--- src/rtl/mc_controller.sv ---
// rtl/mc_controller.sv - multi-cycle MIPS control FSM sequencing the shared datapath
// Optional MC_PERF_CNT_EN adds live cycle/instruction counters (ports tie to 0 otherwise).
module mc_controller #(
  parameter logic [3:0] MEM_WAIT_MAX = 4'd15
) (
  input  logic        clk,
  input  logic        reset,
  input  logic [5:0]  opcode,
  input  logic [5:0]  func,
  input  logic        zero,
  input  logic        mem_ready,
  output logic        ir_write,
  output logic        pc_write,
  output logic [1:0]  next_pc_op,
  output logic        reg_write,
  output logic [1:0]  reg_addr_op,
  output logic [1:0]  reg_data_op,
  output logic [2:0]  alu_op,
  output logic [1:0]  alu_b_op,
  output logic        mem_write,
  output logic [3:0]  state,
  output logic        instr_done,
  output logic        timeout,
  output logic [31:0] cycle_cnt,
  output logic [31:0] instr_cnt
);

  typedef enum logic [3:0] {
    S_FETCH    = 4'd0,
    S_DECODE   = 4'd1,
    S_EXEC     = 4'd2,
    S_ALU_WB   = 4'd3,
    S_MEM_ADDR = 4'd4,
    S_MEM_RD   = 4'd5,
    S_MEM_WB   = 4'd6,
    S_MEM_WR   = 4'd7,
    S_BRANCH   = 4'd8,
    S_JUMP     = 4'd9
  } state_t;

  typedef enum logic [3:0] {
    C_NOP, C_ADDU, C_SUBU, C_ORI, C_LUI, C_LW, C_SW, C_BEQ, C_J, C_JAL, C_JR
  } class_t;

  state_t     r_state;
  class_t     r_class;
  logic [3:0] r_wait;

  class_t     w_dec_class;
  logic       w_mem_state;
  logic       w_mem_tmo;

  always_comb begin
    w_dec_class = C_NOP;
    case (opcode)
      6'h00: begin
        case (func)
          6'h21:   w_dec_class = C_ADDU;
          6'h23:   w_dec_class = C_SUBU;
          6'h08:   w_dec_class = C_JR;
          default: w_dec_class = C_NOP;
        endcase
      end
      6'h0D:   w_dec_class = C_ORI;
      6'h0F:   w_dec_class = C_LUI;
      6'h23:   w_dec_class = C_LW;
      6'h2B:   w_dec_class = C_SW;
      6'h04:   w_dec_class = C_BEQ;
      6'h02:   w_dec_class = C_J;
      6'h03:   w_dec_class = C_JAL;
      default: w_dec_class = C_NOP;
    endcase
  end

  // Ready on the limit cycle takes priority, so timeout requires mem_ready low.
  assign w_mem_state = (r_state == S_MEM_RD) || (r_state == S_MEM_WR);
  assign w_mem_tmo   = w_mem_state && !mem_ready && (r_wait == MEM_WAIT_MAX);

  always_ff @(posedge clk) begin
    if (reset) begin
      r_state <= S_FETCH;
      r_class <= C_NOP;
      r_wait  <= 4'd0;
    end else begin
      case (r_state)
        S_FETCH:  r_state <= S_DECODE;
        S_DECODE: begin
          r_class <= w_dec_class;
          case (w_dec_class)
            C_ADDU, C_SUBU, C_ORI, C_LUI: r_state <= S_EXEC;
            C_LW, C_SW:                   r_state <= S_MEM_ADDR;
            C_BEQ:                        r_state <= S_BRANCH;
            C_J, C_JAL, C_JR:             r_state <= S_JUMP;
            default:                      r_state <= S_FETCH;
          endcase
        end
        S_EXEC:     r_state <= S_ALU_WB;
        S_MEM_ADDR: r_state <= (r_class == C_LW) ? S_MEM_RD : S_MEM_WR;
        S_MEM_RD, S_MEM_WR: begin
          if (mem_ready) begin
            r_state <= (r_state == S_MEM_RD) ? S_MEM_WB : S_FETCH;
            r_wait  <= 4'd0;
          end else if (r_wait == MEM_WAIT_MAX) begin
            r_state <= S_FETCH;
            r_wait  <= 4'd0;
          end else begin
            r_wait  <= r_wait + 4'd1;
          end
        end
        default: r_state <= S_FETCH;
      endcase
    end
  end

  assign state = r_state;

  always_comb begin
    ir_write    = 1'b0;
    pc_write    = 1'b0;
    next_pc_op  = 2'd0;
    reg_write   = 1'b0;
    reg_addr_op = 2'd0;
    reg_data_op = 2'd0;
    alu_op      = 3'd0;
    alu_b_op    = 2'd0;
    mem_write   = 1'b0;
    instr_done  = 1'b0;
    timeout     = 1'b0;
    if (!reset) begin
      case (r_state)
        S_FETCH: begin
          ir_write = 1'b1;
          pc_write = 1'b1;
        end
        S_DECODE: instr_done = (w_dec_class == C_NOP);
        S_EXEC: begin
          case (r_class)
            C_SUBU: alu_op = 3'd1;
            C_ORI: begin
              alu_op   = 3'd2;
              alu_b_op = 2'd1;
            end
            C_LUI: begin
              alu_op   = 3'd3;
              alu_b_op = 2'd1;
            end
            default: alu_op = 3'd0;
          endcase
        end
        S_ALU_WB: begin
          reg_write   = 1'b1;
          reg_addr_op = ((r_class == C_ADDU) || (r_class == C_SUBU)) ? 2'd1 : 2'd0;
          instr_done  = 1'b1;
        end
        S_MEM_ADDR: alu_b_op = 2'd2;
        S_MEM_RD:   timeout = w_mem_tmo;
        S_MEM_WR: begin
          mem_write  = !w_mem_tmo;
          instr_done = mem_ready;
          timeout    = w_mem_tmo;
        end
        S_MEM_WB: begin
          reg_write   = 1'b1;
          reg_data_op = 2'd1;
          instr_done  = 1'b1;
        end
        S_BRANCH: begin
          alu_op     = 3'd1;
          next_pc_op = 2'd1;
          pc_write   = zero;
          instr_done = 1'b1;
        end
        S_JUMP: begin
          pc_write   = 1'b1;
          instr_done = 1'b1;
          case (r_class)
            C_JR: next_pc_op = 2'd3;
            C_JAL: begin
              next_pc_op  = 2'd2;
              reg_write   = 1'b1;
              reg_addr_op = 2'd2;
              reg_data_op = 2'd2;
            end
            default: next_pc_op = 2'd2;
          endcase
        end
        default: ir_write = 1'b0;
      endcase
    end
  end

`ifdef MC_PERF_CNT_EN
  logic [31:0] r_cycle_cnt;
  logic [31:0] r_instr_cnt;

  always_ff @(posedge clk) begin
    if (reset) begin
      r_cycle_cnt <= 32'd0;
      r_instr_cnt <= 32'd0;
    end else begin
      r_cycle_cnt <= r_cycle_cnt + 32'd1;
      r_instr_cnt <= r_instr_cnt + {31'd0, instr_done};
    end
  end

  assign cycle_cnt = r_cycle_cnt;
  assign instr_cnt = r_instr_cnt;
`else
  assign cycle_cnt = 32'd0;
  assign instr_cnt = 32'd0;
`endif

endmodule

--- config.mk ---
export PLATFORM = asap7
export DESIGN_NAME = mc_controller
export DESIGN_NICKNAME = d
export VERILOG_FILES = /design/src/rtl/mc_controller.sv
export SDC_FILE = /design/constraint.sdc
export NUM_CORES = 1
export LEC_CHECK = 0
export ABC_AREA = 1
export BUFFER_PORTS_ARGS = -buffer_cell BUFx4_ASAP7_75t_R
export CAP_MARGIN = 0
export CORE_ASPECT_RATIO = 0.6
export CORE_MARGIN = 2
export CORE_UTILIZATION = 40
export CORNER = TC
export DETAILED_ROUTE_END_ITERATION = 7
export GPL_TIMING_DRIVEN = 1
export PLACE_DENSITY_LB_ADDON = 0.08
export SETUP_SLACK_MARGIN = 15.0
export SLEW_MARGIN = 5
export SYNTH_ARGS = -nofsm -noshare
export SYNTH_HDL_FRONTEND = slang
export SYNTH_SLANG_ARGS = --single-unit
export TNS_END_PERCENT = 100
--- constraint.sdc ---
# times in ps, capacitances in fF
create_clock -name clk -period 285 [get_ports clk]
set_input_delay 28.5 -clock clk [delete_from_list [all_inputs] [get_ports clk]]
set_output_delay 28.5 -clock clk [all_outputs]
set_load 1 [all_outputs]
Word level (Yosys, flattened, before mapping)
Memory sizes are Yosys's and may differ from the RTL's.
Index checks and enable logic that the tools add are counted.
- register bits after elaboration: 12
- memory bits (read-only): 64
- memories kept: 1
- word-level logic and storage cells: 84
- output and inout port bits: 85
- memories (name ; depth ; width ; read ports ; clocked after memory_dff ; wr ports ; RTL line ; source):
    (name not given) ; 16 ; 4 ; 1 ; 0 ; 0 ; 89 ; case (w_dec_class)
- reductions and logical operators: 14
- add/subtract/negate cells: 1
- eq/ne operators: 28
- muxes and demuxes: 37
- operator list (cell ; number):
    4-bit one-hot mux with 8 select lines ; 1
    4-bit by 3-bit equality test with 1-bit output, second input constant ; 6
    6-bit equality test, second input constant ; 4
    4-bit equality test, second input constant ; 5
    2-bit one-hot mux with 2 select lines ; 5
    4-bit one-hot mux with 5 select lines ; 1
    6-bit by 4-bit equality test with 1-bit output, second input constant ; 3
    4-bit by 2-bit equality test with 1-bit output, second input constant ; 4
    4-bit 2-to-1 mux ; 4
    2-bit 2-to-1 mux ; 7
    1-bit 2-to-1 mux ; 13
    6-bit by 2-bit equality test with 1-bit output, second input constant ; 2
    4-bit one-hot mux with 3 select lines ; 1
    4-bit by 1-bit equality test with 1-bit output, second input constant ; 2
    4-bit logical NOT ; 2
    2-bit OR reduction ; 4
    6-bit by 3-bit equality test with 1-bit output, second input constant ; 1
    6-bit logical NOT ; 1
    2-bit one-hot mux with 3 select lines ; 1
    4-bit by 1-bit adder with 4-bit output, second input constant ; 1
    1-bit one-hot mux with 2 select lines ; 2
    4-bit OR reduction ; 1
    3-bit 2-to-1 mux ; 1
    3-bit by 1-bit inequality test with 1-bit output, second input constant ; 1
    4 further kinds ; 7

Logic depth before layout (Yosys ltp)
Gate-level depths: netlist of the first run.
- depth after elaboration: 7
- gate-level depth with buffers: 10
- depth with buffers taken out: 10

Worst setup path after synthesis of the first run
No wires, ideal clock.
- path type: register -> output
- start point: register r_state[0] (netlist: state[0])
- end point: output instr_done
- cell stages (with the launch flop): 8
- buffers on the path: 0
- required time: 256.5 ps
- arrival: 206.9 ps
- slack: 49.6 ps
- cells stage by stage: DFFHQNx1 -> INVx3 -> NAND2x1 -> NOR2x2 -> NAND2x2 -> NOR2x2 -> NAND2x1 -> AOI21x1
- cells in the longest elaborated chain, start to end: 4
- elaborated cells between the ends (all ways): 9
- RTL lines (what ; RTL line ; source):
    from (decl) ; 45 ; state_t r_state;
    from (signal assigned) ; 98 ; S_MEM_ADDR: r_state <= (r_class == C_LW) ? S_MEM_RD : S_MEM_WR;
    from (signal assigned) ; 101 ; r_state <= (r_state == S_MEM_RD) ? S_MEM_WB : S_FETCH;
    4-bit equality test (tied with other cells) ; 130 ; case (r_state)
    4-bit OR reduction (no line) ; - ;
    1-bit one-hot mux with 3 select lines (*) ; 130 ;
    1-bit 2-to-1 mux (*) ; 129 ; if (!reset) begin
    to (decl) ; 22 ; output logic instr_done,
Mark *: on every way between the ends. The rest lies on a longest branch, timed or not.

Worst setup path in the final report of the first run
- start point: register r_state[2] (netlist: state[2])
- end point: output reg_write
- cells in the longest elaborated chain, start to end: 4
- elaborated cells between the ends (all ways): 6
- RTL lines (what ; RTL line ; source):
    4-bit by 3-bit equality test with 1-bit output or 4-bit by 2-bit equality test with 1-bit output (tied branches) ; 130 ;
    2-bit OR reduction (no line) ; - ;
    1-bit one-hot mux with 2 select lines (*) ; 130 ;
    1-bit 2-to-1 mux (*) ; 129 ;
    to (decl) ; 15 ; output logic reg_write,
Marked as above.

==> results of run 1 <==
[power breakdown]
part / switching [mW] / internal (mW) / total (mW)
registers: 0.00185 / 0.0519 / 0.0538
logic: 0.0340 / 0.0212 / 0.0553
clock network: 0.0154 / 0.0109 / 0.0263
total: 0.0513 / 0.0840 / 0.135
[metal layers]
layer	vias to the layer above	global-route usage, %
M1	806	-
M2	959	12.4
M3	152	7.28
M4	39	3.07
M5	0	2.01
M6	0	0
M7	-	0
[state kept, by name, indices dropped and copies added, names as in the netlist]
signal	count
state	4
r_class	4
r_wait	4
[how the worst min path moves through the flow]
| stage | from | end | slack (ps) | depth (start not counted) |
|---|---|---|---|---|
| 2_1_floorplan | mem_ready | r_wait[0] | 51 | 2 |
| 3_3_place_gp | reset | state[2] | 60 | 2 |
| 3_5_place_dp | reset | state[2] | 60 | 2 |
| 4_1_cts | reset | state[2] | 13 | 2 |
| 5_1_grt | reset | state[2] | 9 | 2 |
| 6_report | reset | state[2] | 11 | 2 |
[placed cells by master (no fill, tap or decap), types with 8 or more instances in the layout]
master and n:
TIELOx1 65, NOR2x1 35, INVx1 27, BUFx4 25, NAND2x1 17, BUFx3 16
NAND3x1 15, DFFHQNx1 10, AND3x1 9, NAND2x2 9, AND2x2 8, OA21x2 8
NOR2x2 8, AOI21x1 8, BUFx4f 8
[cell families (layout without fill, tap and decap cells)]
family / count (synthesis) / after routing
simple gates: 112 / 112
other cells: 1 / 65
compound gates: 33 / 33
buf+inv: 107 / 97
flops: 12 / 12
[area by class of cell]
cell class              instances  area [um^2]  area share (%)
clock buffers                   3        0.219           0.683
inverters                      38         1.91            5.97
multi-input cells             145         16.3            51.0
flip-flops and latches         12         3.53            11.0
well taps                      44         1.28            4.01
tie cells                      65         2.84            8.88
repair buffers                 56         5.90            18.5
[repair_timing]
| action | in CTS | in global routing |
|---|---|---|
| gates resized for setup | 25 | 5 |
| setup endpoints to repair | 9 | 14 |
| pin swaps | 15 | 13 |
| setup buffers | 14 | 3 |
[per-stage QoR]
step                      setup WS (ps)  power [mW]  cell area [um^2]  setup TNS [ps]  std cells
after floorplan                    49.6       0.106              29.0               0        329
after global placement             19.9       0.108              29.2               0        343
after detailed placement           16.9       0.108              29.2               0        343
final                             -5.18       0.135              32.0           -9.36        363
after CTS                         -6.46       0.134              31.6           -15.4        360
after global routing              -13.3       0.142              32.0           -34.9        363
==> results.yml, run 1 <==
power_and_ir_drop:
  power.density_cell_area_nw_per_um2: 4230
  leakagePower_nw: 31.7
  vdd_drop_max_uv: 2110
synthesis:
  post-synth-top-area-fraction_pct: 18.9
  synth.avg_cell_area_um2: 0.0990
  number_of_flip_flops_and_latches_in_the_synthesized_netlist: 12
  synth-seq-area-share_pct: 13.3
  netlist_area_um2: 26.2
  synth_area_leader_cell: "BUFx2"
  asyncSetResetFlopFracSynth_pct: 0
  synth_compound_gate_area_share_pct: 13.8
  yosysWarnings: 1
  synth_simple_gate_area_share_pct: 46.4
  synth.top_cells.by_count: "68 x BUFx2, 35 x NOR2x1, 31 x INVx1"
  yosys-top-cells-area: "BUFx2 19%, DFFHQNx1 13%, NOR2x1 12%"
  synthesis.instances: 265
  ys_types: 30
  synth_fa_ha_area_share_pct: 0
  synth_xor_area_share_pct: 0
  synth.most_common_cell: "BUFx2"
  dominantRegCellSynth: "DFFHQNx1"
  dominant_combinational_cell_family_by_area_after_synthesis: "simple AND/OR/NAND/NOR gates"
sta:
  hold_ws_ps: 10.5
  timing.fmax_mhz: 3450
  final.setup_skew_ps: 2.59
  layout_min_cycle_time_ps: 290
  final.period_utilization_pct: 102
  slew_headroom_pct: 80.5
  setup_ws_ps: -5.18
  setup_viol_count_final: 3
  rsz0062_at_grt: "yes"
  hold_viol: 0
  slew_viol_final: 0
  timing_worst_slew_pin_value_ps: 62.5
floorplanning:
  core_area_um2: 61.6
  initial_utilization_pct: 42.6
  num_rows: 22
  ios: 101
  die_w_um: 14.5
  die_y_um: 10.3
  die_area_um2: 149
critical_path:
  cp_num_cells: 6
  cp_num_buf_inv: 2
  worst-r2r-cell-count: 11
  timing.setup.critical_path_class: "flip-flop to primary output"
  endpoint_kind: "primary output"
  crit_family: "flip-flops"
  critical_path.reg2reg.endpoint: "state[1]"
  critical_path.endpoint: "reg_write"
  cp_slowest_stage_delay_ps: 75
  crit_fanout: 4
  ff2ff_setup_slack_ps: 30
  crit_required_ps: 257
  cp-startpoint: "state[2]"
  critPathSlowestCell: "DFFHQNx2"
  list_of_cells_traversed_by_the_critical_path: "BUFx3 -> AND3x4 -> AND3x4 -> AND3x4 -> AO21x1 -> BUFx4f"
  startpoint_of_the_most_critical_register_to_register_path: "state[3]"
  critical_path.startpoint_type: "flip-flop"
  crit_path_frequent_cell: "AND3x4"
  worst_ep_arrival_time_ps: 262
cells_and_area:
  fill_cells: 386
  utilization_pct: 52.0
  syn_to_final_growth_pct: 21.9
  antenna_cells: 0
  final_layout_size_suffix_gt1_share_pct: 35.7
  nets: 337
route:
  drc_errors: 0
  routed-wl-m3_um: 220
  dr_total_vias: 1956
  dr.first_iter.drc_count: 47
  m4WireLength_um: 79
  viasPerCell: 5.39
  route.top_layer_used: "M5"
  route.detailed.wl_per_inst_um: 1.73
  drt_first_pass_iters: 2
  routedLengthm2_um: 293
  drt_wl_total_um: 628
  detail-route-antenna-nets: 0
placement:
  buffer_ports.inserted: 35
  routabilityCongestion: 0.540
  dp.final_hpwl_um: 561
cts:
  cts-root-buf: "BUFx2"
  postCtsHoldBufs: 0
  ctsHtreeMaxLevel: 1
  clkSlewWorstSetupHoldPaths_ps: 21
  cts_buffer_depth: 2
  numCtsBuffers: 3
  clock-sinks: 12
  insertion_delay_ps: 40
  tritoncts: "done"
run_status:
  violations: "setup timing"
  run_status: "finished with violations"
worst_hold_path:
  worst_min_path_class: "primary input to flip-flop"
global_routing:
  grt.total_usage_pct: 4.99
  global_route_wire_length_before_repair_um: 976
  globalRouteOverflowTotal: 0
  number_of_global_route_vias_before_repair: 1841
  grt_max_degree: 11
run:
  max_cap_violations: 0
Note: power is estimated with default switching activity, not from simulation.
==> run 2, diff against run 1 <==
--- a/config.mk
+++ b/config.mk
@@ -16,2 +16,3 @@
 export GPL_TIMING_DRIVEN = 1
+export MAX_ROUTING_LAYER = M5
 export PLACE_DENSITY_LB_ADDON = 0.08
==> constraint.sdc (replaced) <==
# times in ps, capacitances in fF
create_clock -name clk -period 285 [get_ports clk]
set_input_delay 57 -clock clk [delete_from_list [all_inputs] [get_ports clk]]
set_output_delay 57 -clock clk [all_outputs]
set_load 1 [all_outputs]
==> run 2 against run 1 <==
The flow still finishes with violations (setup timing); cell count is 11% higher; non-clock buffer count is 41 higher; global-route usage is 1.5 points higher; clock power hardly changed; combinational power is 18% higher; utilization is 6.1 points higher; clock skew is 0.35 ps higher; via count is 8.7% higher; design area is 12% higher; critical endpoint is now instr_done; largest power group unchanged.
==> results.yml, run 2 (synthesis results as in run 1) <==
run_status:
  run_status: "finished with violations"
  violations: "setup timing"
global_routing:
  grt_max_degree: 10
  busiest_layer: "M2"
  number_of_global_route_vias_before_repair: 1968
  globalRoutem3Util_pct: 6.52
  globalRouteOverflowTotal: 0
  global_route_wire_length_before_repair_um: 977
  m2_usage_in_global_routing_pct: 12.9
  use_m4_pct: 3.10
  grt.total_usage_pct: 6.51
critical_path:
  crit_fanout: 3
  crit_required_ps: 228
  endpoint_kind: "primary output"
  worst_ep_arrival_time_ps: 255
  timing.setup.critical_path_class: "flip-flop to primary output"
  worst-r2r-cell-count: 12
  critical_path.startpoint_type: "flip-flop"
  ff2ff_setup_slack_ps: 20
sta:
  layout_min_cycle_time_ps: 312
  timing_worst_slew_pin_value_ps: 55.9
  setup_viol_count_final: 12
  final.period_utilization_pct: 109
  setup_ws_ps: -27.0
  slew_viol_final: 0
  rsz0062_at_grt: "yes"
  slew_headroom_pct: 82.5
  hold_viol: 0
  hold_ws_ps: 59.6
  timing.fmax_mhz: 3210
  final.setup_skew_ps: 2.94
worst_hold_path:
  worst_min_path_class: "primary input to flip-flop"
  worst_hold_path.num_cells: 3
route:
  detail-route-antenna-nets: 0
  drc_errors: 0
  dr.first_iter.drc_count: 56
  drt_first_pass_iters: 2
  drt_wl_total_um: 657
  routedLengthm2_um: 314
  routed-wl-m3_um: 213
  viasPerCell: 5.26
  route.detailed.wl_per_inst_um: 1.63
  m4WireLength_um: 78
  dr_total_vias: 2127
cells_and_area:
  fill_cells: 358
  nets: 378
  layout.cells.most_common_list: "65 x TIELOx1, 54 x BUFx3, 34 x NOR2x1, 29 x INVx1, 21 x BUFx4"
  finish.cell_count_without_fillers: 404
  antenna_cells: 0
  final_common_cell: "TIELOx1"
  postLayoutCellArea_um2: 35.7
  syn_to_final_growth_pct: 36.2
  final_layout_size_suffix_gt1_share_pct: 41.7
floorplanning:
  ios: 101
  num_rows: 22
  die_w_um: 14.5
  die_area_um2: 149
  die_y_um: 10.3
  core_area_um2: 61.6
  initial_utilization_pct: 42.6
cts:
  clkSlewWorstSetupHoldPaths_ps: 22
  insertion_delay_ps: 41
  cts-root-buf: "BUFx2"
  tritoncts: "done"
  ctsHtreeMaxLevel: 1
  clock-sinks: 12
  cts_buffer_depth: 2
  numCtsBuffers: 3
power_and_ir_drop:
  power.density_cell_area_nw_per_um2: 4070
  post-layout-total-power_uw: 145
  leakagePower_nw: 38.1
  vdd_drop_max_uv: 2120
placement:
  placedCellCount: 381
  buffer_ports.inserted: 35
  dp.final_hpwl_um: 585
  routabilityCongestion: 0.597
  dpl-instance-area_um2: 32.8
run:
  max_cap_violations: 0
## run 2: cell types whose count changed in the layout (fill, tap and decap cells not counted), sizes merged
cell	previous run	this run
BUF	59	100
## run 2: per-layer routing
metal / vias up / part of all wire [%]
M7: - / 0
M6: 0 / 0
M5: 0 / 7.6
M4: 42 / 12
M3: 135 / 32
M2: 1062 / 48
M1: 888 / -
## run 2: repair_timing
action | CTS | global route
gates resized for setup | 24 | 7
hold buffers | 0 | 0
endpoints found under the setup margin | 16 | 19
pin swaps | 19 | 10
setup buffers | 14 | 7
## run 2: through the flow
stage          TNS (ps)  util [%]  setup slack, ps
2_1_floorplan         0         -             21.1
3_3_place_gp      -30.9      53.2            -30.9
3_5_place_dp      -31.7      53.2            -31.7
4_1_cts            -209      56.7            -27.0
5_1_grt            -320      58.0            -39.3
6_report           -183      58.0            -27.0
## run 2: worst paths after layout
path                                   end       from
worst min-delay path              state[2]      reset
worst max register to register    state[1]   state[2]
worst min register to register   r_wait[0]  r_wait[0]
worst max-delay path            instr_done   state[2]
## run 2: worst max-delay path, cell delays in order, from the launching register on
cell and delay [ps]:
DFFHQNx1 60, BUFx3 29, NOR2x2 16, NAND2x2 15
INVx2 11, AND3x1 27, NOR3x1 19, AOI21x1 15
BUFx4f 20
## run 2: report_power, final
part / switching, mW / total, mW / internal [mW]
clock: 0.0157 / 0.0266 / 0.0109
combinational: 0.0363 / 0.0654 / 0.0291
sequential: 0.00151 / 0.0534 / 0.0519
## run 2: final cells by class
class                           instances  area (um^2)  area share, %
Multi-Input combinational cell        145         16.2           45.3
Timing Repair Buffer                   97         9.78           27.4
Sequential cell                        12         3.50           9.79
Tie cell                               65         2.84           7.96
Inverter                               38         1.91           5.34
Tap cell                               44         1.28           3.59
Clock buffer                            3        0.219          0.612
==> run 3, diff against run 2 <==
CORE_UTILIZATION = 48   (was 40)
==> run 3 against run 2 <==
The run still ends with setup timing unresolved; maximum frequency down 1.2%; critical path type unchanged; worst hold slack got worse by 2.5 ps; design area shrank 0.73%; first-iteration DRC count fell by 30%; die area down 11%; cell count decreased by 2.5%; sequential share of layout area up 0.11 points; register-to-register slack lost 5 ps; sequential power barely moved; setup slack lost 3.7 ps; clock skew is 0.13 ps higher; utilization is 11 points higher.
==> results.yml, run 3 (synthesis results as in run 1) <==
power_and_ir_drop:
  power.density_cell_area_nw_per_um2: 4370
  net-switching-power_uw: 56.4
  switching_share_pct: 36.4
  vdd_drop_max_uv: 2050
  power.sequential.fraction_pct: 34.4
  pwr-share-clk_pct: 22.6
  leakagePower_nw: 37.6
  comb_power_share_pct: 43.0
  internal_power_uw: 98.6
cells_and_area:
  postLayoutCellArea_um2: 35.5
  antenna_cells: 0
  syn_to_final_growth_pct: 35.2
  final_layout_size_suffix_gt1_share_pct: 42.4
  layout.cells.most_common_list: "65 x TIELOx1, 49 x BUFx3, 34 x NOR2x1, 27 x INVx1, 20 x BUFx4"
  nets: 371
  finish.cell_count_without_fillers: 394
  final_common_cell: "TIELOx1"
  utilization_pct: 69.5
cts:
  postCtsHoldBufs: 0
  tritoncts: "done"
  numCtsBuffers: 3
  cts-root-buf: "BUFx2"
  insertion_delay_ps: 42
  ctsHtreeMaxLevel: 1
  cts_buffer_depth: 2
  clock-sinks: 12
  clkSlewWorstSetupHoldPaths_ps: 24
sta:
  hold_viol: 0
  setup_ws_ps: -30.7
  slew_headroom_pct: 83.2
  final.period_utilization_pct: 111
  timing.fmax_mhz: 3170
  rsz0062_at_grt: "yes"
  slew_viol_final: 0
  setup_viol_count_final: 11
  layout_min_cycle_time_ps: 316
  timing_worst_slew_pin_value_ps: 53.8
  final.setup_skew_ps: 3.07
  hold_ws_ps: 57.1
critical_path:
  crit_fanout: 7
  startpoint_of_the_most_critical_register_to_register_path: "state[3]"
  cp-startpoint: "state[1]"
  critPathSlowestCell: "DFFHQNx2"
  ff2ff_setup_slack_ps: 15
  critical_path.startpoint_type: "flip-flop"
  crit_path_frequent_cell: "NAND2x1"
  endpoint_kind: "primary output"
  worst-r2r-cell-count: 12
  timing.setup.critical_path_class: "flip-flop to primary output"
  cp_slowest_stage_delay_ps: 83
  critical_path.reg2reg.endpoint: "state[1]"
  list_of_cells_traversed_by_the_critical_path: "NOR2x1 -> NAND2x1 -> NAND2x1 -> NOR3x1 -> AOI21x1 -> BUFx4f"
  worst_ep_arrival_time_ps: 259
  critical_path.endpoint: "instr_done"
  crit_required_ps: 228
route:
  drt_wl_total_um: 658
  detail-route-antenna-nets: 0
  drt_first_pass_iters: 3
  dr_total_vias: 2092
  drc_errors: 0
  dr.first_iter.drc_count: 39
  viasPerCell: 5.31
  route.detailed.wl_per_inst_um: 1.67
floorplanning:
  initial_utilization_pct: 51.4
  core_area_um2: 51.0
  die_y_um: 9.73
  num_rows: 20
  die_w_um: 13.5
  ios: 101
  die_area_um2: 132
placement:
  buffer_ports.inserted: 35
  routabilityCongestion: 0.593
  dpl-instance-area_um2: 32.1
  dp.final_hpwl_um: 581
  placedCellCount: 373
run_status:
  run_status: "finished with violations"
  violations: "setup timing"
global_routing:
  number_of_global_route_vias_before_repair: 2005
  global_route_wire_length_before_repair_mm: 1.00
  grt.total_usage_pct: 7.64
  globalRouteOverflowTotal: 0
  grt_max_degree: 10
worst_hold_path:
  worst_hold_path.num_cells: 3
  worst_min_path_class: "primary input to flip-flop"
run:
  max_cap_violations: 0
run 3: worst min path at each step:
stage                      to      start
floorplan            state[0]   state[0]
global placement    r_wait[3]  r_wait[3]
detailed placement  r_wait[3]  r_wait[3]
CTS                  state[0]      reset
global route         state[0]      reset
finish               state[0]      reset
run 3: power by group through the flow:
stage / registers, mW / logic (mW) / clock network [mW]
after floorplan: 0.0557 / 0.0507 / 0
after global placement: 0.0556 / 0.0608 / 0
after detailed placement: 0.0556 / 0.0609 / 0
after CTS: 0.0535 / 0.0636 / 0.0355
after global routing: 0.0535 / 0.0707 / 0.0380
final: 0.0534 / 0.0666 / 0.0350
run 3: area by class of cell:
class / count / area (um^2)
inverter: 38 / 1.94
sequential: 12 / 3.51
timing repair buffer: 90 / 9.13
fill: 318 / 15.6
tie: 65 / 2.84
multi-input combinational: 145 / 16.5
tap: 40 / 1.17
clock buffer: 4 / 0.335
run 3: critical path: cells and delay by family (launching register included):
family                 cells  cell delay (ps)
and+or+nand+nor            4               96
AOI/OAI and AO/OA          1               15
DFF                        1               83
buffers and inverters      1               20
run 3: metrics by stage:
step	total power, mW	worst slack (ps)	setup TNS [ps]
after detailed placement	0.116	-33.1	-33.1
after global placement	0.116	-29.0	-29.0
after floorplan	0.106	21.1	0
after CTS	0.153	-29.0	-177
final	0.155	-30.7	-216
after global routing	0.162	-39.6	-313
run 3: timing repair:
item | in CTS | in global routing
pin swaps | 15 | 15
endpoints found under the hold margin | 0 | 0
setup buffers | 14 | 4
resized for setup | 32 | 11
setup endpoints to repair | 15 | 16
run 3: metal layers:
| layer | wire length (um) | track usage (%) |
|---|---|---|
| M2 | 286 | 14.0 |
| M4 | 101 | 4.13 |
| M5 | 55 | 3.30 |
| M7 | 0 | - |
| M3 | 214 | 8.08 |
| M6 | 0 | - |
